The PDK used here is ASAP7 with modified .lib files: the timing, capacitance and power values were changed, while the .lef, .gds and wire RC files are unchanged. All results below are for the modified .lib, and differ from what the original PDK gives.

==> config.mk <==
export PLATFORM = asap7
export DESIGN_NAME = sum_serial
export DESIGN_NICKNAME = d
export VERILOG_FILES = /design/src/rtl/sum_serial.sv
export SDC_FILE = /design/constraint.sdc
export NUM_CORES = 1
export LEC_CHECK = 0
export BC_NLDM_LIB_FILES = /design/modified/asap7sc7p5t_AO_RVT_FF_nldm_211120.lib /design/modified/asap7sc7p5t_INVBUF_RVT_FF_nldm_220122.lib /design/modified/asap7sc7p5t_OA_RVT_FF_nldm_211120.lib /design/modified/asap7sc7p5t_SIMPLE_RVT_FF_nldm_211120.lib /design/modified/asap7sc7p5t_SEQ_RVT_FF_nldm_220123.lib
export BUFFER_PORTS_ARGS = -buffer_cell BUFx2_ASAP7_75t_R
export CORE_MARGIN = 0.5
export CORE_UTILIZATION = 57
export CORNER = BC
export CTS_BUF_LIST = BUFx4_ASAP7_75t_R BUFx8_ASAP7_75t_R BUFx16f_ASAP7_75t_R
export CTS_CLUSTER_DIAMETER = 40
export DETAILED_ROUTE_END_ITERATION = 7
export PLACE_DENSITY_LB_ADDON = 0.1
export SETUP_SLACK_MARGIN = 2.0
export SKIP_LAST_GASP = 1
export SLEW_MARGIN = 40
export SYNTH_ARGS = -nofsm -noshare
export SYNTH_HDL_FRONTEND = slang
export SYNTH_SLANG_ARGS = --single-unit
==> constraint.sdc <==
# times in ps, capacitances in fF
create_clock -name clk -period 310 [get_ports clk]
set_clock_uncertainty 20 [all_clocks]
set_input_delay 46.5 -clock clk [delete_from_list [all_inputs] [get_ports clk]]
set_output_delay 46.5 -clock clk [all_outputs]
set_load 5 [all_outputs]
==> src/rtl/sum_serial.sv <==
// Multi-cycle adder: WIDTH-bit operands summed DIGIT bits per clock with a registered carry.
// Define SUM_SERIAL_SUB_EN to add the 'op' port (op=1 computes xi - yi).
module sum_serial #(
  parameter int WIDTH = 8,
  parameter int DIGIT = 1
) (
  input  logic             clk,
  input  logic             rst,
  input  logic             start,
  input  logic [WIDTH-1:0] xi,
  input  logic [WIDTH-1:0] yi,
  input  logic             ci,
`ifdef SUM_SERIAL_SUB_EN
  input  logic             op,
`endif
  output logic [WIDTH-1:0] Si,
  output logic             Co,
  output logic             ovf,
  output logic             busy,
  output logic             done
);

  // state | meaning
  // IDLE  | waiting for start; outputs hold the last result
  // RUN   | one digit added per edge, N edges in total
  // DONE  | one-cycle result-valid pulse

  localparam int N  = WIDTH / DIGIT;
  localparam int CW = (N > 1) ? $clog2(N) : 1;
  localparam logic [CW-1:0] CNT_LAST = CW'(N - 1);

  if (WIDTH % DIGIT != 0) begin : g_bad_digit
    $error("sum_serial: WIDTH (%0d) must be a multiple of DIGIT (%0d)", WIDTH, DIGIT);
  end

  typedef enum logic [1:0] {IDLE, RUN, DONE} state_t;

  state_t           state, state_nxt;
  logic [WIDTH-1:0] x_sh, y_sh, res, res_nxt;
  logic             carry;
  logic [CW-1:0]    cnt;
  logic [DIGIT:0]   dsum;
  logic             msb_cin;
  logic [WIDTH-1:0] y_ld;
  logic             c_ld;

`ifdef SUM_SERIAL_SUB_EN
  // subtract as x + ~y + 1; Co then reads as "no borrow"
  assign y_ld = op ? ~yi : yi;
  assign c_ld = op ? 1'b1 : ci;
`else
  assign y_ld = yi;
  assign c_ld = ci;
`endif

  always_comb begin
    dsum    = {1'b0, x_sh[DIGIT-1:0]} + {1'b0, y_sh[DIGIT-1:0]} + {{DIGIT{1'b0}}, carry};
    res_nxt = (res >> DIGIT) | (WIDTH'(dsum[DIGIT-1:0]) << (WIDTH - DIGIT));
    // carry into the digit's top bit, recovered from its sum bit; on the last digit this is the MSB carry-in
    msb_cin = dsum[DIGIT-1] ^ x_sh[DIGIT-1] ^ y_sh[DIGIT-1];
  end

  always_ff @(posedge clk or posedge rst) begin
    if (rst) state <= IDLE;
    else     state <= state_nxt;
  end

  always_comb begin
    state_nxt = state;
    busy      = 1'b0;
    done      = 1'b0;
    case (state)
      IDLE: if (start) state_nxt = RUN;
      RUN: begin
        busy = 1'b1;
        if (cnt == CNT_LAST) state_nxt = DONE;
      end
      DONE: begin
        done      = 1'b1;
        state_nxt = IDLE;
      end
      default: state_nxt = IDLE;
    endcase
  end

  always_ff @(posedge clk or posedge rst) begin
    if (rst) begin
      x_sh  <= '0;
      y_sh  <= '0;
      res   <= '0;
      carry <= 1'b0;
      cnt   <= '0;
      Si    <= '0;
      Co    <= 1'b0;
      ovf   <= 1'b0;
    end else if (state == IDLE && start) begin
      x_sh  <= xi;
      y_sh  <= y_ld;
      carry <= c_ld;
      res   <= '0;
      cnt   <= '0;
    end else if (state == RUN) begin
      x_sh  <= x_sh >> DIGIT;
      y_sh  <= y_sh >> DIGIT;
      carry <= dsum[DIGIT];
      res   <= res_nxt;
      cnt   <= cnt + 1'b1;
      if (cnt == CNT_LAST) begin
        Si  <= res_nxt;
        Co  <= dsum[DIGIT];
        ovf <= msb_cin ^ dsum[DIGIT];
      end
    end
  end

endmodule

==> asap7_excerpts/config.mk <==
# Excerpt of asap7/config.mk
# The design's config.mk overrides what is set with ?=.
export DONT_USE_CELLS          = *x1p*_ASAP7* *xp*_ASAP7*
export DONT_USE_CELLS          += SDF* ICG*
export PLACE_DENSITY ?= 0.60
export MIN_ROUTING_LAYER       ?= M2
export MIN_CLK_ROUTING_LAYER   ?= M4
export MAX_ROUTING_LAYER       ?= M7
==> asap7_excerpts/tech.lef <==
# Excerpt of asap7/lef/asap7_tech_1x_201209.lef
LAYER M1
  TYPE ROUTING ;
  DIRECTION VERTICAL ;
  PITCH 0.036 ;
  WIDTH 0.018 ;
END M1
LAYER M2
  TYPE ROUTING ;
  DIRECTION HORIZONTAL ;
  WIDTH 0.018 ;
  PITCH 0.045 0.036 ;
END M2
LAYER M3
  TYPE ROUTING ;
  DIRECTION VERTICAL ;
  PITCH 0.036 ;
  WIDTH 0.018 ;
END M3
LAYER M4
  TYPE ROUTING ;
  DIRECTION HORIZONTAL ;
  PITCH 0.048 ;
  WIDTH 0.024 ;
END M4
LAYER M5
  TYPE ROUTING ;
  DIRECTION VERTICAL ;
  PITCH 0.048 ;
  WIDTH 0.024 ;
END M5
LAYER M6
  TYPE ROUTING ;
  DIRECTION HORIZONTAL ;
  PITCH 0.064 ;
  WIDTH 0.032 ;
END M6
LAYER M7
  TYPE ROUTING ;
  DIRECTION VERTICAL ;
  PITCH 0.064 ;
  WIDTH 0.032 ;
  TYPE ROUTING ;
  DIRECTION VERTICAL ;
END M7
# Excerpt of asap7/lef/asap7sc7p5t_28_R_1x_220121a.lef
SITE asap7sc7p5t
  CLASS CORE ;
  SIZE 0.054 BY 0.270 ;
END asap7sc7p5t
==> asap7_excerpts/setRC.tcl <==
# Excerpt of asap7/setRC.tcl
# kohm/um and fF/um, for estimates until the routed wires are extracted.
set_layer_rc -layer M2 -resistance 4.62311E-02 -capacitance 1.84542E-01
set_layer_rc -layer M3 -resistance 3.63251E-02 -capacitance 1.53955E-01
set_layer_rc -layer M4 -resistance 2.03083E-02 -capacitance 1.89434E-01
set_layer_rc -layer M5 -resistance 1.93005E-02 -capacitance 1.71593E-01
set_layer_rc -layer M6 -resistance 1.18619E-02 -capacitance 1.76146E-01
set_layer_rc -layer M7 -resistance 1.25311E-02 -capacitance 1.47030E-01
set_wire_rc -signal -resistance 3.23151E-02 -capacitance 1.73323E-01
set_wire_rc -clock -resistance 5.13971E-02 -capacitance 1.44549E-01
==> asap7_excerpts/modified/cells.lib <==
/* modified .lib (not the original values) */
/* Excerpt of the modified library that the flow read. It holds, for a selection of cell families,
   the type with the most instances after synthesis (run 1). Some cells of the worst setup path
   after synthesis (run 1) are included. Delay tables are given for some arcs of that path, cut to
   the rows and columns near its slews and loads. Further tables are examples, with their first few
   index points only. All files have the units and conditions of the first. Other cells, attributes
   and tables are omitted. */
/* /design/modified/asap7sc7p5t_AO_RVT_FF_nldm_211120.lib (modified) */
library (asap7sc7p5t_AO_RVT_FF_nldm_211120) {
  delay_model : table_lookup;
  capacitive_load_unit (1,ff);
  leakage_power_unit : "1pW";
  time_unit : "1ps";
  voltage_unit : "1V";
  input_threshold_pct_fall : 50;
  input_threshold_pct_rise : 50;
  nom_voltage : 0.77;
  output_threshold_pct_fall : 50;
  output_threshold_pct_rise : 50;
  slew_lower_threshold_pct_fall : 10;
  slew_lower_threshold_pct_rise : 10;
  slew_upper_threshold_pct_fall : 90;
  slew_upper_threshold_pct_rise : 90;
  lu_table_template (delay_template_7x7_x1) {
    variable_1 : input_net_transition;
    variable_2 : total_output_net_capacitance;
  }
  power_lut_template (power_template_7x7_x1) {
    variable_1 : input_transition_time;
    variable_2 : total_output_net_capacitance;
  }
  cell (AO21x1_ASAP7_75t_R) {
    area : 0.08748;
    leakage_power () {
      value : 176.332;
    }
    pin (Y) {
      direction : output;
      function : "(A1 * A2) + (B)";
      max_capacitance : 46.08;
      timing () {
        related_pin : "A1";
        timing_sense : positive_unate;
        timing_type : combinational;
        cell_rise (delay_template_7x7_x1) {
          index_1 ("5, 10, 20");
          index_2 ("0.72, 1.44");
          values ( \
            "18.4582, 21.8634", \
            "19.7725, 23.1833", \
            "21.9486, 25.4217" \
          );
        }
      }
      internal_power () {
        related_pin : "B";
        when : "(!A1 * !A2)";
        rise_power (power_template_7x7_x1) {
          index_1 ("5, 10");
          index_2 ("0.72, 1.44");
          values ( \
            "0.138265, 0.14477", \
            "0.131626, 0.136978" \
          );
        }
      }
    }
    pin (A1) {
      direction : input;
      capacitance : 0.496006;
      rise_capacitance : 0.496006;
      fall_capacitance : 0.489278;
    }
    pin (A2) {
      direction : input;
      capacitance : 0.507338;
      rise_capacitance : 0.507338;
      fall_capacitance : 0.507201;
    }
    pin (B) {
      direction : input;
      capacitance : 0.50757;
      rise_capacitance : 0.501454;
      fall_capacitance : 0.50757;
    }
  }
}
/* /design/modified/asap7sc7p5t_INVBUF_RVT_FF_nldm_220122.lib (modified) */
library (asap7sc7p5t_INVBUF_RVT_FF_nldm_211120) {
  lu_table_template (delay_template_7x7_x1) {
    variable_1 : input_net_transition;
    variable_2 : total_output_net_capacitance;
  }
  power_lut_template (power_template_7x7_x1) {
    variable_1 : input_transition_time;
    variable_2 : total_output_net_capacitance;
  }
  cell (BUFx3_ASAP7_75t_R) {
    area : 0.08748;
    leakage_power () {
      value : 172.214;
    }
    pin (Y) {
      direction : output;
      function : "A";
      max_capacitance : 92.16;
      timing () {
        related_pin : "A";
        timing_sense : positive_unate;
        timing_type : combinational;
        cell_fall (delay_template_7x7_x1) {
          index_1 ("20, 40, 80");
          index_2 ("5.76, 11.52, 23.04");
          values ( \
            "33.4897, 41.0933, 55.4438", \
            "41.1252, 48.8784, 63.297", \
            "51.8161, 59.7512, 74.2807" \
          );
        }
      }
    }
    pin (A) {
      direction : input;
      capacitance : 0.534005;
      rise_capacitance : 0.533892;
      fall_capacitance : 0.534005;
    }
  }
  cell (INVx1_ASAP7_75t_R) {
    area : 0.04374;
    leakage_power () {
      value : 37.8348;
    }
    pin (Y) {
      direction : output;
      function : "!A";
      max_capacitance : 46.08;
      timing () {
        related_pin : "A";
        timing_sense : negative_unate;
        timing_type : combinational;
        cell_rise (delay_template_7x7_x1) {
          index_1 ("5, 10, 20");
          index_2 ("0.72, 1.44, 2.88");
          values ( \
            "6.69248, 9.2372, 14.2202", \
            "8.59699, 11.4041, 16.3647", \
            "11.2922, 15.021, 20.8966" \
          );
        }
      }
      internal_power () {
        related_pin : "A";
        rise_power (power_template_7x7_x1) {
          index_1 ("5, 10");
          index_2 ("0.72, 1.44, 2.88");
          values ( \
            "0.168603, 0.173646, 0.177783", \
            "0.162336, 0.165371, 0.168442" \
          );
        }
      }
    }
    pin (A) {
      direction : input;
      capacitance : 0.74525;
      rise_capacitance : 0.745209;
      fall_capacitance : 0.74525;
    }
  }
}
/* /design/modified/asap7sc7p5t_OA_RVT_FF_nldm_211120.lib (modified) */
library (asap7sc7p5t_OA_RVT_FF_nldm_211120) {
  lu_table_template (delay_template_7x7_x1) {
    variable_1 : input_net_transition;
    variable_2 : total_output_net_capacitance;
  }
  cell (OAI22x1_ASAP7_75t_R) {
    area : 0.1458;
    leakage_power () {
      value : 135.688;
    }
    pin (Y) {
      direction : output;
      function : "(!A1 * !A2) + (!B1 * !B2)";
      max_capacitance : 46.08;
      timing () {
        related_pin : "A1";
        timing_sense : negative_unate;
        timing_type : combinational;
        cell_rise (delay_template_7x7_x1) {
          index_1 ("5, 10");
          index_2 ("0.72, 1.44");
          values ( \
            "11.4928, 14.5637", \
            "13.19, 16.2519" \
          );
        }
      }
    }
    pin (A1) {
      direction : input;
      capacitance : 1.12578;
      rise_capacitance : 1.11041;
      fall_capacitance : 1.12578;
    }
    pin (A2) {
      direction : input;
      capacitance : 1.25508;
      rise_capacitance : 1.25508;
      fall_capacitance : 1.25418;
    }
    pin (B1) {
      direction : input;
      capacitance : 1.03813;
      rise_capacitance : 1.03683;
      fall_capacitance : 1.03813;
    }
    pin (B2) {
      direction : input;
      capacitance : 1.1743;
      rise_capacitance : 1.1743;
      fall_capacitance : 1.15884;
    }
  }
}
/* /design/modified/asap7sc7p5t_SIMPLE_RVT_FF_nldm_211120.lib (modified) */
library (asap7sc7p5t_SIMPLE_RVT_FF_nldm_250407) {
  lu_table_template (delay_template_7x7) {
    variable_1 : input_net_transition;
    variable_2 : total_output_net_capacitance;
  }
  cell (AND2x2_ASAP7_75t_R) {
    area : 0.08748;
    pin (Y) {
      direction : output;
      function : "(A * B)";
      max_capacitance : 92.16;
      timing () {
        related_pin : "B";
        timing_sense : positive_unate;
        timing_type : combinational;
        cell_fall (delay_template_7x7) {
          index_1 ("20, 40");
          index_2 ("1.44, 2.88, 5.76, 11.52");
          values ( \
            "36.9761, 41.3655, 48.9316, 62.6572", \
            "46.4518, 51.1187, 58.876, 72.756" \
          );
        }
      }
    }
    pin (A) {
      direction : input;
      capacitance : 0.571182;
      rise_capacitance : 0.571182;
      fall_capacitance : 0.559778;
    }
    pin (B) {
      direction : input;
      capacitance : 0.582781;
      rise_capacitance : 0.5819;
      fall_capacitance : 0.582781;
    }
  }
  cell (AND3x1_ASAP7_75t_R) {
    area : 0.08748;
    cell_leakage_power : 132.834;
    leakage_power () {
      value : 132.834;
    }
    pin (Y) {
      direction : output;
      function : "(A * B * C)";
      max_capacitance : 46.08;
    }
    pin (A) {
      direction : input;
      capacitance : 0.659855;
      rise_capacitance : 0.658946;
      fall_capacitance : 0.659855;
    }
    pin (B) {
      direction : input;
      capacitance : 0.618571;
      rise_capacitance : 0.618571;
      fall_capacitance : 0.607289;
    }
    pin (C) {
      direction : input;
      capacitance : 0.651871;
      rise_capacitance : 0.651871;
      fall_capacitance : 0.639813;
    }
  }
  cell (FAx1_ASAP7_75t_R) {
    area : 0.20412;
    cell_leakage_power : 210.874;
    leakage_power () {
      value : 210.874;
    }
    pin (CON) {
      direction : output;
      function : "(!A * !B) + (!A * !CI) + (!B * !CI)";
      max_capacitance : 46.08;
      timing () {
        related_pin : "A";
        timing_sense : negative_unate;
        timing_type : combinational;
        cell_rise (delay_template_7x7) {
          index_1 ("5, 10");
          index_2 ("0.72, 1.44");
          values ( \
            "22.1928, 28.1651", \
            "24.3326, 30.3249" \
          );
        }
      }
    }
    pin (SN) {
      direction : output;
      function : "(A * B * !CI) + (A * !B * CI) + (!A * B * CI) + (!A * !B * !CI)";
      max_capacitance : 46.08;
    }
    pin (A) {
      direction : input;
      capacitance : 1.63462;
      rise_capacitance : 1.63462;
      fall_capacitance : 1.63312;
    }
    pin (B) {
      direction : input;
      capacitance : 1.79358;
      rise_capacitance : 1.79097;
      fall_capacitance : 1.79358;
    }
    pin (CI) {
      direction : input;
      capacitance : 1.32103;
      rise_capacitance : 1.31923;
      fall_capacitance : 1.32103;
    }
  }
  cell (NAND2x2_ASAP7_75t_R) {
    area : 0.1458;
    cell_leakage_power : 331.527;
    leakage_power () {
      value : 331.527;
    }
    pin (Y) {
      direction : output;
      function : "(!A) + (!B)";
      max_capacitance : 92.16;
      timing () {
        related_pin : "A";
        timing_sense : negative_unate;
        timing_type : combinational;
        cell_rise (delay_template_7x7) {
          index_1 ("5, 10, 20");
          index_2 ("1.44, 2.88, 5.76");
          values ( \
            "14.0181, 17.6902, 24.8181", \
            "17.0145, 20.7089, 27.8822", \
            "22.2499, 26.6719, 34.1558" \
          );
        }
      }
    }
    pin (A) {
      direction : input;
      capacitance : 1.99414;
      rise_capacitance : 1.99414;
      fall_capacitance : 1.93438;
    }
    pin (B) {
      direction : input;
      capacitance : 2.11067;
      rise_capacitance : 2.10705;
      fall_capacitance : 2.11067;
    }
  }
  cell (NOR2x1_ASAP7_75t_R) {
    area : 0.08748;
    cell_leakage_power : 72.4792;
    leakage_power () {
      value : 72.4792;
    }
    pin (Y) {
      direction : output;
      function : "(!A * !B)";
      max_capacitance : 46.08;
      timing () {
        related_pin : "A";
        timing_sense : negative_unate;
        timing_type : combinational;
        cell_rise (delay_template_7x7) {
          index_1 ("5, 10, 20");
          index_2 ("0.72, 1.44");
          values ( \
            "10.6399, 13.6022", \
            "12.551, 15.6079", \
            "15.0132, 18.6578" \
          );
        }
      }
    }
    pin (A) {
      direction : input;
      capacitance : 1.10033;
      rise_capacitance : 1.06328;
      fall_capacitance : 1.10033;
    }
    pin (B) {
      direction : input;
      capacitance : 1.11523;
      rise_capacitance : 1.11523;
      fall_capacitance : 1.11325;
    }
  }
  cell (OR3x1_ASAP7_75t_R) {
    area : 0.08748;
    cell_leakage_power : 101.201;
    leakage_power () {
      value : 101.201;
    }
    pin (Y) {
      direction : output;
      function : "(A) + (B) + (C)";
      max_capacitance : 46.08;
      timing () {
        related_pin : "A";
        timing_sense : positive_unate;
        timing_type : combinational;
        cell_rise (delay_template_7x7) {
          index_1 ("5, 10, 20");
          index_2 ("0.72, 1.44, 2.88");
          values ( \
            "11.7829, 14.238, 18.8396", \
            "13.4428, 15.901, 20.5115", \
            "15.71, 18.2036, 22.8772" \
          );
        }
      }
    }
    pin (A) {
      direction : input;
      capacitance : 0.549104;
      rise_capacitance : 0.549104;
      fall_capacitance : 0.548072;
    }
    pin (B) {
      direction : input;
      capacitance : 0.515077;
      rise_capacitance : 0.505226;
      fall_capacitance : 0.515077;
    }
    pin (C) {
      direction : input;
      capacitance : 0.542865;
      rise_capacitance : 0.531857;
      fall_capacitance : 0.542865;
    }
  }
  cell (TIEHIx1_ASAP7_75t_R) {
    area : 0.04374;
    cell_leakage_power : 1.63456;
    leakage_power () {
      value : 1.63456;
    }
    pin (H) {
      direction : output;
      function : "1";
    }
  }
  cell (XOR2x2_ASAP7_75t_R) {
    area : 0.16038;
    cell_leakage_power : 307.554;
    leakage_power () {
      value : 307.554;
    }
    pin (Y) {
      direction : output;
      function : "(A * !B) + (!A * B)";
      max_capacitance : 92.16;
      timing () {
        related_pin : "A";
        timing_sense : non_unate;
        timing_type : combinational;
        cell_rise (delay_template_7x7) {
          index_1 ("5, 10, 20");
          index_2 ("1.44, 2.88, 5.76");
          values ( \
            "28.6345, 31.8392, 37.2945", \
            "30.4534, 33.6632, 39.1175", \
            "33.6167, 36.8292, 42.2869" \
          );
        }
      }
    }
    pin (A) {
      direction : input;
      capacitance : 0.716995;
      rise_capacitance : 0.661478;
      fall_capacitance : 0.716995;
    }
    pin (B) {
      direction : input;
      capacitance : 0.778853;
      rise_capacitance : 0.778853;
      fall_capacitance : 0.774144;
    }
  }
}
/* /design/modified/asap7sc7p5t_SEQ_RVT_FF_nldm_220123.lib (modified) */
library (asap7sc7p5t_SEQ_RVT_FF_nldm_220123) {
  lu_table_template (delay_template_7x7) {
    variable_1 : input_net_transition;
    variable_2 : total_output_net_capacitance;
  }
  power_lut_template (passive_power_template_7x1) {
    variable_1 : input_transition_time;
  }
  cell (DFFASRHQNx1_ASAP7_75t_R) {
    area : 0.37908;
    leakage_power () {
      value : 329.861;
    }
    pin (QN) {
      direction : output;
      function : "IQN";
      max_capacitance : 46.08;
      timing () {
        related_pin : "CLK";
        timing_sense : non_unate;
        timing_type : rising_edge;
        cell_fall (delay_template_7x7) {
          index_1 ("5, 10");
          index_2 ("1.44, 2.88");
          values ( \
            "53.7861, 62.1863", \
            "55.8306, 64.2317" \
          );
        }
      }
    }
    pin (CLK) {
      direction : input;
      capacitance : 0.472963;
      rise_capacitance : 0.472963;
      fall_capacitance : 0.472781;
      internal_power () {
        when : "(!D * !RESETN * !SETN * !QN)";
        rise_power (passive_power_template_7x1) {
          index_1 ("5, 10");
          values ( \
            "0.270945, 0.267025" \
          );
        }
      }
    }
    pin (D) {
      direction : input;
      capacitance : 0.586023;
      rise_capacitance : 0.586023;
      fall_capacitance : 0.58328;
    }
    pin (RESETN) {
      direction : input;
      capacitance : 0.754734;
      rise_capacitance : 0.754734;
      fall_capacitance : 0.752285;
    }
    pin (SETN) {
      direction : input;
      capacitance : 1.09459;
      rise_capacitance : 1.09238;
      fall_capacitance : 1.09459;
    }
    ff (IQN,IQNN) {
      clear : "!SETN";
      clocked_on : "CLK";
      next_state : "!D";
      preset : "!RESETN";
    }
  }
}
Results with the modified .lib:
The excerpt's cells in the synthesized netlist (run 1).
Cells by type: DFFASRHQNx1 (number 39, area 14.784 µm²); INVx1 (number 34, area 1.487 µm²); AO21x1 (number 16, area 1.400 µm²); AND3x1 (number 14, area 1.225 µm²); AND2x2 (number 10, area 0.875 µm²); OAI22x1 (number 7, area 1.021 µm²); BUFx3 (number 6, area 0.525 µm²); NOR2x1 (number 3, area 0.262 µm²); OR3x1 (number 2, area 0.175 µm²); FAx1 (number 1, area 0.204 µm²); XOR2x2 (number 1, area 0.160 µm²); NAND2x2 (number 1, area 0.146 µm²); TIEHIx1 (number 1, area 0.044 µm²); other types (12) (number 49, area 5.890 µm²); all cells (number 184, area 28.198 µm²).

Cell delays on the worst setup path before layout (run 1). OpenSTA, ideal clock, no wires.

Kind: register -> output. Launch clock arrival: 0.0 ps.

Arc by arc: DFFASRHQNx1 (pins CLK -> QN, transitions rise -> fall, input transition 0.0 ps, fanout 2, output load 2.67 fF, cell delay 58.9 ps, output arrival 58.9 ps); BUFx3 (pins A -> Y, transitions fall -> fall, input transition 34.2 ps, fanout 10, output load 6.23 fF, cell delay 39.5 ps, output arrival 98.4 ps); BUFx3 (pins A -> Y, transitions fall -> fall, input transition 22.6 ps, fanout 10, output load 7.35 fF, cell delay 36.6 ps, output arrival 135.0 ps); AND2x2 (pins B -> Y, transitions fall -> fall, input transition 24.7 ps, fanout 1, output load 5.00 fF, cell delay 49.2 ps, output arrival 184.3 ps).

Data arrival time: 184.3 ps. Required time: 243.5 ps. Slack: 59.2 ps.

Results with the modified .lib:
==> summary.md, run 1 <==
| Metric | Value |
|---|---|
| Status | `complete, no violations` |
| Setup TNS | `0 ps` |
| CP Class | `flop to output port` |
| Layout Area Growth over Synthesis | `23.1%` |
| Initial Utilization | `about three fifths` |
| Fin. Hold Viols | `0` |
| M3 usage | `19.1%` |
| Final number of max-transition violations | `0` |
| Leakage Power | `~25 nW` |
| Via total after detailed routing | `1866` |
| Core Box Area | `47.0 um^2` |
| Main flop type after synthesis | `DFFASRHQNx1_ASAP7_75t_R` |
| Portion of total power attributed to sequential cells | `roughly 34%` |
| Number of I/O pins | `32` |
| Root Driver | `BUFx4_ASAP7_75t_R` |
| Worst R2R Setup Slack | `approximately 16 ps` |
| Share of flip-flops with an asynchronous set or reset after synthesis | `100%` |
| Inserted Diodes | `0` |
| Pwr per Cell Area | `28200 nW/um^2` |
| Total track usage | `9.33%` |
| Headroom to the max-slew limit | `57.0%` |
| Final ANT Viol Nets | `0` |
| Reported net switching power | `about 390 uW` |
| Design internal power | `588 uW` |
| Layout net count | `287` |
| Worst Setup SP | `state[0]$_DFFE_PP0P_` |
| Most Used Layer, Global Route | `M2` |
| Number of distinct library cells after synthesis | `25` |
| Buffer depth of the longest clock path | `2` |
| Ratio of cells with drive above 1 in the final layout | `30.3%` |
| Largest net degree at the start of global routing | `24` |
| Arrival time at the worst endpoint | `around 230 ps` |
| Routed length per placed instance | `1.42 um` |
| Switching part of the total power | `39.9%` |
| Critical Path Fanout Max | `3` |
| Gate Count Post-Synth | `184` |
| Count of final setup violators | `0` |
| Total congestion overflow | `0` |
| Insertion delay of the later-clocked pin in the worst-skew pair | `around 65 ps` |
| Final total power | `978 uW` |
| Vias in the first global route | `around 1800` |
| Share of synthesized area occupied by flip-flops and latches | `~52%` |
| Multi-input logic area | `10.2 um^2` |
| Average cell area after synthesis | `0.153 um^2` |
| Global routing M4 resource utilization | `3.41%` |
| Initial detailed-routing violation count | `55` |
| Die area | `64.5 um^2` |
| Kind of end point of the critical path | `output port` |
| Hold crit path type | `primary input to asynchronous set/reset pin` |
| Clock slew at the register clock pins of the worst setup and hold paths | `25 ps` |
| DRC violations left | `0` |
| M2 Resource Use GR | `19.3%` |
| H-Tree Depth | `2` |
| Max Clk Rate | `3370 MHz` |
| Warning count from the yosys run | `1` |
| Filler instances | `248` |
| Setup crit start kind | `flop` |
| Hpwl dp | `roughly 320 um` |
| Part of the total power dissipated in combinational logic | `between 50% and 60%` |
| Area occupied by registers | `14.8 um^2` |
| # rows | `25` |
| Reg-to-reg critical path startpoint | `state[0]$_DFFE_PP0P_` |
| Final wirelength | `449 um` |
| Portion of the clock cycle consumed by the worst path in the final layout | `a little over nine tenths` |
| Final weighted congestion in routability-driven placement | `0.494` |
| Flops & latches, synth | `39` |
| Required time of the critical path | `around 240 ps` |
| Clk pwr share | `11.5%` |
| Reg2reg end | `Si[6]$_DFFE_PP0P_` |
| Count of max-cap constraint violations | `0` |
| Vertical die dimension | `8.03 um` |
| Worst r2r path cells | `6` |
| VDD IR-drop max | `roughly 5.9 mV` |
| Final critical delay including setup and external delays | `297 ps` |
| First-pass GRT wire length | `roughly 770 um` |
| Port bufs | `31` |
| DIE WIDTH | `8.03 um` |
| Vias per std cell | `between 5 and 6` |
| Synthesized area | `between 20 and 30 um^2` |
| TritonCTS clock tree | `built` |
| CTS Buf Count | `5` |
| Worst Tran Pin Value | `138 ps` |
| CTS sink count | `39` |
| Setup repair after global routing missed its margin | `false` |
| Total iterations of the first detailed-routing run | `4` |
## metrics by stage
step / worst slack, ps / utilization (%) / cells / hold WS [ps] / cell area [um^2]
2_1_floorplan: 59.2 / - / 222 / 29.0 / 29.9
3_3_place_gp: 35.9 / 69.7 / 295 / 30.8 / 32.8
3_5_place_dp: 31.1 / 69.7 / 295 / 31.2 / 32.8
4_1_cts: -1.63 / 72.6 / 311 / 1.11 / 34.1
5_1_grt: 5.07 / 73.8 / 317 / 6.62 / 34.7
6_report: 13.0 / 73.8 / 317 / 7.91 / 34.7
## worst max path at each step
stage	to	depth (start not counted)
finish	busy	5
floorplan	done	3
global route	busy	5
CTS	busy	4
detailed placement	Si[6]$_DFFE_PP0P_	5
global placement	Si[7]$_DFFE_PP0P_	5
## cells in the final DEF, fill, tap and decap left out, drive strengths merged
cell type,instances
XOR2,1
NOR2,3
AO22,2
OR2,1
DFFASRHQN,39
AOI22,13
OAI21,2
OR3,2
TIEHI,39
AO21,16
BUF,58
AO32,2
NAND2,1
FA,1
INV,38
OR4,1
AND3,14
AOI21,9
OAI22,7
AND2,11
OA21,7
## Yosys cell counts (2+ instances only)
cell	count	area (um^2)
OAI21x1_ASAP7_75t_R	2	0.233
OR3x1_ASAP7_75t_R	2	0.175
BUFx6f_ASAP7_75t_R	5	0.729
AO21x1_ASAP7_75t_R	16	1.40
OAI22x1_ASAP7_75t_R	7	1.02
INVx3_ASAP7_75t_R	2	0.146
AND3x1_ASAP7_75t_R	14	1.22
AND2x2_ASAP7_75t_R	10	0.875
AOI21x1_ASAP7_75t_R	9	1.05
AO32x1_ASAP7_75t_R	2	0.233
AO22x1_ASAP7_75t_R	2	0.262
BUFx3_ASAP7_75t_R	6	0.525
BUFx2_ASAP7_75t_R	4	0.292
INVx1_ASAP7_75t_R	34	1.49
NOR2x1_ASAP7_75t_R	3	0.262
AOI22x1_ASAP7_75t_R	13	1.90
DFFASRHQNx1_ASAP7_75t_R	39	14.8
OA21x2_ASAP7_75t_R	7	0.714
## power by group through the flow
stage          clock, mW  sequential [mW]  combinational (mW)
2_1_floorplan          0            0.328               0.443
3_3_place_gp           0            0.342               0.484
3_5_place_dp           0            0.343               0.489
4_1_cts            0.114            0.337               0.506
5_1_grt            0.120            0.341               0.551
6_report           0.113            0.336               0.529
## cell families (layout without fill, tap and decap cells)
| group | count (synthesis) | count (layout) | synth area share, % |
|---|---|---|---|
| adder cells (fa/ha/maj) | 1 | 1 | 0.724 |
| flip-flops | 39 | 39 | 52.4 |
| AO/OA/AOI/OAI | 58 | 58 | 24.1 |
| buffers and inverters | 51 | 96 | 11.3 |
| AND/OR/NAND/NOR | 33 | 33 | 10.7 |
| other | 1 | 39 | 0.155 |
| XOR/XNOR | 1 | 1 | 0.569 |
## worst max-delay path, stage by stage (launching register included)
cell	delay, ps
DFFASRHQNx1_ASAP7_75t_R	65
BUFx6f_ASAP7_75t_R	30
INVx3_ASAP7_75t_R	10
NAND2x2_ASAP7_75t_R	16
INVx3_ASAP7_75t_R	11
BUFx2_ASAP7_75t_R	33
## state kept, by name, indices dropped and copies added, names as in the netlist, 2 cells and up
signal and count:
cnt 3, y_sh 8, Si 8, res 7, state 2, x_sh 8
## layer usage
layer | vias to the layer above | routed length, um
M7 | - | 0
M6 | 0 | 0
M5 | 0 | 17
M4 | 23 | 34
M3 | 103 | 245
M2 | 1016 | 151
M1 | 724 | -
## final cells by class
type | count | area share [%]
flip-flops and latches | 39 | 42.6
clock buffers | 6 | 1.76
repair buffers | 52 | 12.2
multi-input cells | 93 | 29.4
inverters | 36 | 4.71
well taps | 50 | 4.20
tie cells | 39 | 4.92
clock inverters | 2 | 0.252
## timing repair
item / CTS / global route
hold endpoints to repair: 20 / 2
gates resized for setup: 2 / 0
hold buffers: 5 / 2
setup buffers: 3 / 4
pin swaps: 1 / 1
setup endpoints to repair: 2 / 9
Note: power is estimated with default switching activity, not from simulation.
==> run 2, diff against run 1 <==
==> constraint.sdc (replaced) <==
# times in ps, capacitances in fF
create_clock -name clk -period 310 [get_ports clk]
set_clock_uncertainty 20 [all_clocks]
set_input_delay 31 -clock clk [delete_from_list [all_inputs] [get_ports clk]]
set_output_delay 31 -clock clk [all_outputs]
set_load 5 [all_outputs]
Results with the modified .lib:
==> run 2 against run 1 <==
Setup slack improved by 2.3 ps. Total power shrank 2.4%. Via count fell by 1.7%. Cell area fell by 1.1%. Utilization down 0.84 points. First-iteration DRC count fell by 15%. Sequential power about the same. Wire length down 3.1%. Critical path depth did not move. Sequential cell count did not move. Register-to-register slack about the same. Sequential share of layout area is 0.49 points higher. Critical endpoint is now x_sh[1]$_DFFE_PP0P_. Largest power group unchanged. Highest routed layer unchanged.
==> summary.md, run 2 (same netlist as run 1, synthesis figures left out) <==
| Metric | Value |
|---|---|
| Status | `complete, no violations (unchanged)` |
| Total iterations of the first detailed-routing run | `3 (was 4)` |
| Layout Area Growth over Synthesis | `21.7% (was 23.1%)` |
| Via total after detailed routing | `1835 (was 1866)` |
| CTS sink count | `39 (unchanged)` |
| Hold crit path type | `primary input to flop (was primary input to asynchronous set/reset pin)` |
| CTS Buf Count | `5 (unchanged)` |
| Worst Tran Pin Value | `145 ps (was 138 ps)` |
| Critical Path, Cell by Cell | `BUFx6f -> BUFx3 -> AND2x2 -> AO22x1 -> AOI22x1 (was BUFx6f -> INVx3 -> NAND2x2 -> INVx3 -> BUFx2)` |
| DRC violations left | `0 (unchanged)` |
| Part of the total power dissipated in combinational logic | `52.8% (was 54.1%)` |
| Final worst slack | `15.2 ps (was 13.0 ps)` |
| Kind of end point of the critical path | `flop (was output port)` |
| Layout Cells excl Fill | `314 (was 317)` |
| Initial Utilization | `60.0% (unchanged)` |
| Core Box Area | `47.0 um^2 (unchanged)` |
| Terminating pin of the worst hold path | `carry$_DFFE_PP0P_` |
| Pwr per Cell Area | `27800 nW/um^2 (was 28200 nW/um^2)` |
| Vias per std cell | `5.84 (was 5.89)` |
| Share of the core filled with cells | `73.0% (was 73.8%)` |
| # rows | `25 (unchanged)` |
| Reg2reg end | `x_sh[1]$_DFFE_PP0P_ (was Si[6]$_DFFE_PP0P_)` |
| Largest net degree at the start of global routing | `22 (was 24)` |
| Total length of routed M4 wires | `30 um (was 34 um)` |
| Design internal power | `569 uW (was 588 uW)` |
| Reported net switching power | `385 uW (was 390 uW)` |
| Root Driver | `BUFx4_ASAP7_75t_R (unchanged)` |
| Switching part of the total power | `40.3% (was 39.9%)` |
| Max Clk Rate | `3390 MHz (was 3370 MHz)` |
| Clk pwr share | `11.8% (was 11.5%)` |
| Number of cells on the worst hold path | `5` |
| Clock slew at the register clock pins of the worst setup and hold paths | `24 ps (was 25 ps)` |
| Buffer depth of the longest clock path | `2 (unchanged)` |
| Total congestion overflow | `0 (unchanged)` |
| Routed length per placed instance | `1.39 um (was 1.42 um)` |
| Setup repair after global routing missed its margin | `false (unchanged)` |
| Portion of the clock cycle consumed by the worst path in the final layout | `95.1% (was 95.8%)` |
| Worst R2R Setup Slack | `15 ps (was 16 ps)` |
| Worst Hold Margin | `4.31 ps (was 7.91 ps)` |
| Ratio of cells with drive above 1 in the final layout | `29.5% (was 30.3%)` |
| Headroom to the max-slew limit | `54.7% (was 57.0%)` |
| Setup crit start kind | `flop (unchanged)` |
| Insertion delay of the later-clocked pin in the worst-skew pair | `64 ps (was 65 ps)` |
| Most frequent cells in the layout | `DFFASRHQNx1_ASAP7_75t_R (39), TIEHIx1_ASAP7_75t_R (39), BUFx2_ASAP7_75t_R (39) (was DFFASRHQNx1_ASAP7_75t_R (39), TIEHIx1_ASAP7_75t_R (39), BUFx2_ASAP7_75t_R (38))` |
| Leakage Power | `24.6 nW (was 25.3 nW)` |
| Vertical die dimension | `8.03 um (unchanged)` |
| Final design area excluding fillers | `34.3 um^2 (was 34.7 um^2)` |
| Die area | `64.5 um^2 (unchanged)` |
| Wire length on M3 | `238 um (was 245 um)` |
| Final wirelength | `435 um (was 449 um)` |
| Post-DP Area | `32.6 um^2 (was 32.8 um^2)` |
| Worst r2r path cells | `5 (was 6)` |
| Count of placed standard cells including taps | `294 (was 295)` |
| CP Class | `flop to flop (was flop to output port)` |
| Setup TNS | `0 ps (unchanged)` |
| Reg-to-reg critical path startpoint | `state[0]$_DFFE_PP0P_ (unchanged)` |
| Slowest stage cell, crit path | `DFFASRHQNx1_ASAP7_75t_R (unchanged)` |
| Count of max-cap constraint violations | `0 (unchanged)` |
| Final weighted congestion in routability-driven placement | `0.511 (was 0.494)` |
| Final total power | `954 uW (was 978 uW)` |
| Min-delay src | `ci` |
| Final number of max-transition violations | `0 (unchanged)` |
| Largest registers | `Si (8), x_sh (8), y_sh (8) (unchanged)` |
| Portion of total power attributed to sequential cells | `35.4% (was 34.3%)` |
| Initial detailed-routing violation count | `47 (was 55)` |
| Required time of the critical path | `337 ps (was 244 ps)` |
| Port bufs | `31 (unchanged)` |
| Post-route M2 wirelength | `156 um (was 151 um)` |
| Final critical delay including setup and external delays | `295 ps (was 297 ps)` |
| Largest stage delay on the critical path | `74 ps (was 65 ps)` |
| Vias in the first global route | `1776 (was 1787)` |
| DIE WIDTH | `8.03 um (unchanged)` |
| H-Tree Depth | `2 (unchanged)` |
| Critical path buffer and inverter count | `2 (was 4)` |
| Number of I/O pins | `32 (unchanged)` |
| First-pass GRT wire length | `760 um (was 768 um)` |
| Count of final setup violators | `0 (unchanged)` |
| Inserted Diodes | `0 (unchanged)` |
| Hpwl dp | `319 um (about the same)` |
| Worst setup slack before clock tree synthesis | `33.5 ps (was 31.1 ps)` |
| Arrival time at the worst endpoint | `321 ps (was 231 ps)` |
| Final ANT Viol Nets | `0 (unchanged)` |
| Total track usage | `9.11% (was 9.33%)` |
| Layout net count | `284 (was 287)` |
| Gate family responsible for the most delay along the worst path | `flip-flops (was buffers and inverters)` |
| TritonCTS clock tree | `built (unchanged)` |
| Critical Path Fanout Max | `17 (was 3)` |
| VDD IR-drop max | `5.52 mV (was 5.88 mV)` |
| Fin. Hold Viols | `0 (unchanged)` |
run 2: layout make-up:
class	instances	area [um^2]
tap	50	1.46
sequential	39	14.8
multi-input combinational	93	10.2
clock inverter	2	0.0875
timing repair buffer	49	3.83
fill	274	12.7
inverter	36	1.63
clock buffer	6	0.612
tie	39	1.71
run 2: per-layer routing:
| layer | global-route usage [%] | vias up | part of all wire, % |
|---|---|---|---|
| M7 | 0 | - | 0 |
| M6 | 0 | 0 | 0 |
| M5 | 2.45 | 0 | 2.3 |
| M4 | 3.34 | 21 | 6.9 |
| M3 | 19.1 | 91 | 55 |
| M2 | 19.6 | 1005 | 36 |
| M1 | - | 718 | - |
run 2: worst register-to-register path: stages (launching register included):
cell                     delay [ps]
DFFASRHQNx1_ASAP7_75t_R          74
BUFx6f_ASAP7_75t_R               33
BUFx3_ASAP7_75t_R                39
AND2x2_ASAP7_75t_R               59
AO22x1_ASAP7_75t_R               35
AOI22x1_ASAP7_75t_R              17
run 2: power by group through the flow:
stage                     clock (mW)  sequential [mW]  combinational [mW]
after floorplan                    0            0.328               0.443
final                          0.113            0.338               0.504
after detailed placement           0            0.343               0.483
after global routing           0.120            0.344               0.528
after CTS                      0.114            0.338               0.498
after global placement             0            0.342               0.479
run 2: worst max-delay path by stage:
stage                     slack, ps  cells after the start             endpoint                  from
after floorplan                  63                      5  y_sh[1]$_DFFE_PP0P_  state[0]$_DFFE_PP0P_
after global placement           37                      5   cnt[1]$_DFFE_PP0P_  state[1]$_DFFE_PP0P_
final                            15                      5  x_sh[1]$_DFFE_PP0P_  state[0]$_DFFE_PP0P_
after CTS                         5                      4                 busy  state[0]$_DFFE_PP0P_
after detailed placement         33                      5    Si[0]$_DFFE_PP0P_    cnt[0]$_DFFE_PP0P_
after global routing              7                      5  x_sh[1]$_DFFE_PP0P_  state[0]$_DFFE_PP0P_
run 2: timing repair:
action | CTS | global route
hold buffers | 8 | 0
setup endpoints to repair | 2 | 1
gates resized for setup | 2 | 0
pin swaps | 1 | 1
setup buffers | 2 | 2
endpoints found under the hold margin | 22 | 0
